--- src/rtl/lcd_pkg.sv ---
// Shared types and constants for the LCD hex scanner: FSM state encoding
// and the character codes written into the LCD's DDRAM.
package lcd_pkg;

   typedef enum logic [2:0] {
      ST_IDLE   = 3'd0,
      ST_LOAD   = 3'd1,
      ST_SETUP  = 3'd2,
      ST_STROBE = 3'd3,
      ST_WAIT   = 3'd4
   } state_e;

   localparam int         LCD_ADDR_W = 7;
   localparam logic [7:0] LCD_SPACE  = 8'h20;
   localparam logic [7:0] ASCII_ZERO = 8'h30;
   localparam logic [7:0] ASCII_A    = 8'h41;

endpackage

--- src/rtl/hex_to_ascii.sv ---
// Combinational nibble to LCD character code: 0-9 -> '0'-'9', A-F -> 'A'-'F'.
module hex_to_ascii
   import lcd_pkg::*;
(
   input  logic [3:0] nibble_i,
   output logic [7:0] char_o
);

   // Map one hex nibble onto its character code
   always_comb begin
      char_o = ASCII_ZERO;
      if (nibble_i < 4'd10) begin
         char_o = ASCII_ZERO + {4'h0, nibble_i};
      end else begin
         char_o = ASCII_A + {4'h0, nibble_i} - 8'd10;
      end
   end

endmodule

--- src/rtl/lcd_hex_scanner.sv ---
// Snapshots an N-digit hex value and writes it MSD-first to consecutive LCD
// DDRAM addresses, rewriting on value change or on a periodic refresh.
module lcd_hex_scanner
   import lcd_pkg::*;
#(
   parameter int                    NUM_DIGITS  = 4,
   parameter logic [LCD_ADDR_W-1:0] BASE_ADDR   = 7'h00,
   parameter int                    REFRESH_CYC = 1000000,
   parameter int                    SETUP_CYC   = 2,
   parameter bit                    BLANK_LZ    = 1'b0
) (
   input  logic                    MCLK,
   input  logic                    RESET,
   input  logic [4*NUM_DIGITS-1:0] iValue,
   input  logic                    iReady,
   output logic [LCD_ADDR_W-1:0]   oAddr,
   output logic [7:0]              oData,
   output logic                    oEn,
   output logic                    oBusy,
   output logic                    oFrameDone
);

   localparam int IDX_W = (NUM_DIGITS > 1) ? $clog2(NUM_DIGITS) : 1;
   localparam int REF_W = (REFRESH_CYC > 1) ? $clog2(REFRESH_CYC) : 1;
   localparam int SET_W = (SETUP_CYC > 1) ? $clog2(SETUP_CYC) : 1;
   localparam logic [IDX_W-1:0] LAST_IDX = IDX_W'(NUM_DIGITS - 1);
   localparam logic [REF_W-1:0] REF_LAST = REF_W'(REFRESH_CYC - 1);
   localparam logic [SET_W-1:0] SET_LAST = SET_W'(SETUP_CYC - 1);

   state_e                  state_q;
   logic [4*NUM_DIGITS-1:0] snap_q;
   logic [IDX_W-1:0]        idx_q;
   logic [SET_W-1:0]        set_cnt_q;
   logic [REF_W-1:0]        ref_cnt_q;
   logic                    force_q;

   logic                    start_s;
   logic                    wrap_s;
   logic [4*NUM_DIGITS-1:0] sel_val_s;
   logic [IDX_W-1:0]        sel_idx_s;
   logic [3:0]              nib_s;
   logic                    lead_zero_s;
   logic [7:0]              hex_char_s;
   logic [7:0]              next_char_s;
   logic [LCD_ADDR_W-1:0]   next_addr_s;

   assign start_s = (state_q == ST_IDLE) && ((iValue != snap_q) || force_q);
   assign wrap_s  = (ref_cnt_q == REF_LAST);

   // Digit about to be presented: digit 0 of the live value while loading,
   // otherwise the next digit of the snapshot.
   always_comb begin
      sel_val_s   = snap_q;
      sel_idx_s   = idx_q + IDX_W'(1);
      nib_s       = 4'h0;
      lead_zero_s = 1'b1;
      if (state_q == ST_LOAD) begin
         sel_val_s = iValue;
         sel_idx_s = '0;
      end else begin
         sel_val_s = snap_q;
         sel_idx_s = idx_q + IDX_W'(1);
      end
      for (int k = 0; k < NUM_DIGITS; k++) begin
         if (k == int'(sel_idx_s)) begin
            nib_s = sel_val_s[4*(NUM_DIGITS-1-k) +: 4];
         end else begin
            nib_s = nib_s;
         end
         if ((k <= int'(sel_idx_s)) && (sel_val_s[4*(NUM_DIGITS-1-k) +: 4] != 4'h0)) begin
            lead_zero_s = 1'b0;
         end else begin
            lead_zero_s = lead_zero_s;
         end
      end
   end

   hex_to_ascii u_hex (
      .nibble_i (nib_s),
      .char_o   (hex_char_s)
   );

   // Blanking and address for the digit about to be presented
   always_comb begin
      next_addr_s = BASE_ADDR + LCD_ADDR_W'(sel_idx_s);
      next_char_s = hex_char_s;
      if (BLANK_LZ && lead_zero_s && (sel_idx_s != LAST_IDX)) begin
         next_char_s = LCD_SPACE;
      end else begin
         next_char_s = hex_char_s;
      end
   end

   // Free-running refresh timer; a wrap that lands on a frame start still wins
   always_ff @(posedge MCLK or negedge RESET) begin
      if (!RESET) begin
         ref_cnt_q <= '0;
         force_q   <= 1'b1;
      end else begin
         if (wrap_s) begin
            ref_cnt_q <= '0;
         end else begin
            ref_cnt_q <= ref_cnt_q + REF_W'(1);
         end
         if (wrap_s) begin
            force_q <= 1'b1;
         end else if (start_s) begin
            force_q <= 1'b0;
         end else begin
            force_q <= force_q;
         end
      end
   end

   // Frame sequencer with registered handshake outputs
   always_ff @(posedge MCLK or negedge RESET) begin
      if (!RESET) begin
         state_q    <= ST_IDLE;
         snap_q     <= '0;
         idx_q      <= '0;
         set_cnt_q  <= '0;
         oAddr      <= '0;
         oData      <= LCD_SPACE;
         oEn        <= 1'b0;
         oBusy      <= 1'b0;
         oFrameDone <= 1'b0;
      end else begin
         oEn        <= 1'b0;
         oFrameDone <= 1'b0;
         case (state_q)
            ST_IDLE: begin
               oBusy <= 1'b0;
               if (start_s) begin
                  state_q <= ST_LOAD;
               end else begin
                  state_q <= ST_IDLE;
               end
            end
            ST_LOAD: begin
               snap_q    <= iValue;
               idx_q     <= '0;
               set_cnt_q <= '0;
               oBusy     <= 1'b1;
               oAddr     <= next_addr_s;
               oData     <= next_char_s;
               state_q   <= ST_SETUP;
            end
            ST_SETUP: begin
               if (set_cnt_q != SET_LAST) begin
                  set_cnt_q <= set_cnt_q + SET_W'(1);
               end else if (iReady) begin
                  oEn     <= 1'b1;
                  state_q <= ST_STROBE;
               end else begin
                  state_q <= ST_SETUP;
               end
            end
            ST_STROBE: begin
               state_q <= ST_WAIT;
            end
            ST_WAIT: begin
               if (!iReady) begin
                  state_q <= ST_WAIT;
               end else if (idx_q != LAST_IDX) begin
                  idx_q     <= idx_q + IDX_W'(1);
                  set_cnt_q <= '0;
                  oAddr     <= next_addr_s;
                  oData     <= next_char_s;
                  state_q   <= ST_SETUP;
               end else begin
                  oFrameDone <= 1'b1;
                  oBusy      <= 1'b0;
                  state_q    <= ST_IDLE;
               end
            end
            default: begin
               oBusy   <= 1'b0;
               state_q <= ST_IDLE;
            end
         endcase
      end
   end

endmodule

--- config.mk ---
export PLATFORM = ihp-sg13g2
export DESIGN_NAME = lcd_hex_scanner
export DESIGN_NICKNAME = d
export VERILOG_FILES = /design/src/rtl/lcd_pkg.sv /design/src/rtl/hex_to_ascii.sv /design/src/rtl/lcd_hex_scanner.sv
export SDC_FILE = /design/constraint.sdc
export NUM_CORES = 1
export LEC_CHECK = 0
export BUFFER_PORTS_ARGS = -buffer_cell sg13g2_buf_1
export CAP_MARGIN = 20
export CORE_MARGIN = 22
export CORE_UTILIZATION = 62
export CTS_CLUSTER_SIZE = 6
export DETAILED_ROUTE_END_ITERATION = 6
export GPL_TIMING_DRIVEN = 0
export PLACE_DENSITY_LB_ADDON = 0.15
export SLEW_MARGIN = 10
export SYNTH_ARGS = -nofsm -noshare
export SYNTH_HDL_FRONTEND = slang
export SYNTH_SLANG_ARGS = --single-unit
--- constraint.sdc ---
create_clock -name MCLK -period 2.2 [get_ports MCLK]
set_clock_uncertainty 0.1 [all_clocks]
set_input_delay 0.22 -clock MCLK [delete_from_list [all_inputs] [get_ports MCLK]]
set_output_delay 0.22 -clock MCLK [all_outputs]
set_load 0.05 [all_outputs]
==> summary.md <==
| Metric | Value |
|---|---|
| Status | `complete, no violations` |
| Worst path bufs/invs | `7` |
| Critical path arrival | `1.69 ns` |
| Seq cells post-synth | `55` |
| Synthesis-to-finish area growth | `9.97%` |
| Syn avg cell area | `~20 um2` |
| Metal4 Routed Length | `between 100 and 150 um` |
| Clock net sink count | `55` |
| Post-synth cell types | `31` |
| # DRC | `0` |
| TAP cells | `0` |
| Total grt overflow | `0` |
| Gate power share | `31.4%` |
| Crit path cell chain | `buf_2, buf_1, inv_1, nand2b_1, buf_2, buf_1, buf_2, buf_1, mux2_1` |
| Sequential share of power | `between 50% and 60%` |
| Slew @ Worst Pin | `0.276 ns` |
| Via count | `1936` |
| Syn Inst Count | `around 250` |
| Fin crit share | `75.7%` |
| Peak supply drop | `0.00475 V` |
| Setup_tns | `0 ns` |
| WS Path Type | `reg2reg` |
| CTS tree | `built` |
| Max-fanout violation count | `0` |
| CP Launch Type | `flop` |
| Seq/Total Area, Yosys | `53.8%` |
| Drt initial violations | `about 90` |
| DR WL/cell | `~25 um` |
| GRT Total Usage | `6.29%` |
| Endpoints failing setup | `0` |
| Clock input transition at the sequential cells of the worst setup and hold paths | `0.05 ns` |
| Pwr dens | `roughly 590 mW/mm2` |
| Fmax achieved | `between 600 and 700 MHz` |
| Drt via density | `6.17` |
| Wire length on Metal2 | `3980 um` |
| Final RePlAce weighted congestion | `between 0.5 and 0.6` |
| Final Core Density | `70.5%` |
| Mapped Area | `0.00501 mm2` |
| Time the worst path needs with I/O delays and setup | `1.66 ns` |
| Filler instances | `369` |
| CP required | `about 2.2 ns` |
| Post-CTS setup buffer count | `0` |
| Starting density of the core | `between 60% and 70%` |
| Hold Buf Count CTS | `0` |
| Clk Latency, worst-skew pair | `0.24 ns` |
| Routed Antenna Nets | `0` |
| Slowest cell on crit path | `buf_1` |
| Vias in the first global route | `around 2000` |
| Fin nets | `about 330` |
| Largest net degree at the start of global routing | `9` |
| DP Area | `roughly 0.0054 mm2` |
| Relative max-transition margin | `89.0%` |
| CTS H-Tree Depth | `3` |
| Core footprint | `between 0.007 and 0.008 mm2` |
| Number of iterations in the first detailed-routing pass | `4` |
| Die X | `roughly 130 um` |
| Slew Limit Fails | `0` |
| Switching share of power | `27.2%` |
| Antenna violations before repair | `0` |
| Critical path's largest stage delay | `about 0.22 ns` |
| Ys Warns | `1` |
| Place WS | `0.538 ns` |
| WL final | `just under 8000 um` |
| Hold Slack | `0.0826 ns` |
| LEAKAGE | `about 0.17 uW` |
| Total CTS buffers | `9` |
| Die Area | `0.0179 mm2` |
| Setup ws final | `0.536 ns` |
| Clk pwr share | `10.9%` |
| Post-route cell area | `~0.0055 mm2` |
| Ratio of cells with drive above 1 in the final layout | `7.32%` |
| Hold Path Class | `in2reg` |
| Top Family by Delay on Critical Path | `buffers and inverters` |
| Worst Setup End Kind | `flop` |
| RSZ-0062 raised after global routing | `false` |
| Clock root buffer master | `buf_4` |
| Die H | `between 100 and 150 um` |
| Max Cap Viol | `0` |
| I/O pins | `37` |
| Port Buffers | `30` |
| Internal power | `2360 uW` |
| Metal3 WL | `3660 um` |
| Sw Pwr | `~880 uW` |
| Ant. Diodes | `0` |
| Peak fanout along the critical path | `8` |
| Global-route wire length before repair | `about 12000 um` |
| Detail Placement HPWL | `slightly above 6000 um` |
| Clock Path Buffers | `2` |
| Num rows | `23` |
| Final hold vios | `0` |
| Post-cts resize count | `0` |
==> power by group through the flow <==
| stage | registers, uW | logic, uW | clock network [uW] |
|---|---|---|---|
| 2_1_floorplan | 1980 | 673 | 0 |
| 3_3_place_gp | 1890 | 971 | 0 |
| 3_5_place_dp | 1890 | 1020 | 0 |
| 4_1_cts | 1870 | 1020 | 361 |
| 5_1_grt | 1890 | 1120 | 387 |
| 6_report | 1870 | 1020 | 354 |
==> area by class of cell <==
class                   count  area (um2)  area share, %
plain buffers              14         134           2.44
repair buffers             45         327           5.93
inverters                  14        76.2           1.38
clock buffers               9         131           2.37
multi-input cells         170        2090           38.0
tie cells                   6        43.5          0.791
clock inverters             1        5.44         0.0989
flip-flops and latches     55        2690           48.9
==> synthesized netlist by cell type <==
library cell	instances	area, um2
a21o_1	7	88.9
a21oi_1	11	99.8
a221oi_1	2	29.0
a22oi_1	2	21.7
and2_1	6	54.4
and4_1	2	29.0
and4_2	3	49.0
buf_1	7	50.8
buf_2	5	45.4
buf_4	1	14.5
buf_8	1	23.6
dfrbpq_1	55	2690
inv_1	14	76.2
mux2_1	17	308
mux4_1	5	191
nand2_1	17	123
nand2b_1	6	54.4
nand3_1	9	81.6
nand3b_1	2	25.4
nand4_1	7	76.2
nor2_1	12	87.1
nor2_2	2	21.8
nor2b_1	6	54.4
nor3_1	5	45.4
nor3_2	2	32.7
nor4_1	6	65.3
o21ai_1	7	63.5
or3_1	1	12.7
tielo	1	7.26
xnor2_1	23	334
xor2_1	10	145
==> worst register-to-register path, delay by kind of cell (launching register included) <==
family,cells,stage delay (ns)
and+or+nand+nor,1,0.06
muxes,1,0.21
DFF,1,0.18
buffers and inverters,7,1.01
==> worst paths after layout <==
kind                            cells after the start  slack [ns]           end          from
worst max register to register                      9        0.54    snap_q[15]    state_q[1]
worst min-delay path                                2        0.08    snap_q[10]    iValue[10]
worst min register to register                      1        0.18  ref_cnt_q[3]  ref_cnt_q[3]
min in group asynchronous                           2        0.27     snap_q[3]         RESET
worst max-delay path                                9        0.54    snap_q[15]    state_q[1]
max in group asynchronous                           4        1.18      oData[3]         RESET
==> metrics by stage <==
stage | power [uW] | std cells
2_1_floorplan | 2650 | 259
3_3_place_gp | 2860 | 289
3_5_place_dp | 2910 | 304
4_1_cts | 3260 | 314
5_1_grt | 3400 | 314
6_report | 3250 | 314
==> logic make-up (layout without fill, tap and decap cells) <==
logic type      Yosys count  count (layout)  synth area share (%)
simple gates             86              86                  16.2
flops                    55              55                  53.8
xor+xnor                 33              33                  9.57
compound gates           29              29                  6.05
buf+inv                  28              83                  4.20
mux                      22              22                  9.97
other cells               1               6                 0.145
==> flip-flops by register name, summed over array words and instances (netlist names), 2 cells and up <==
signal     cells
idx_q          2
oAddr          2
oData          7
ref_cnt_q     20
snap_q        16
state_q        3
==> per-layer routing <==
metal	vias up	track usage, %	part of all wire [%]
Metal1	1038	-	-
Metal2	873	15.4	51
Metal3	25	10.3	47
Metal4	0	0.133	1.9
Metal5	-	0	0
==> cell usage in the layout, fill, tap and decap left out, types with 7 or more instances in the layout <==
cell and instances:
a21o_1 7, nor2_1 12, nand4_1 7, xor2_1 10, o21ai_1 7, xnor2_1 23, buf_4 10, a21oi_1 11
buf_1 52, nand2_1 17, mux2_1 17, dfrbpq_1 55, inv_1 15, nand3_1 9
Power figures use the tool's default switching activity.
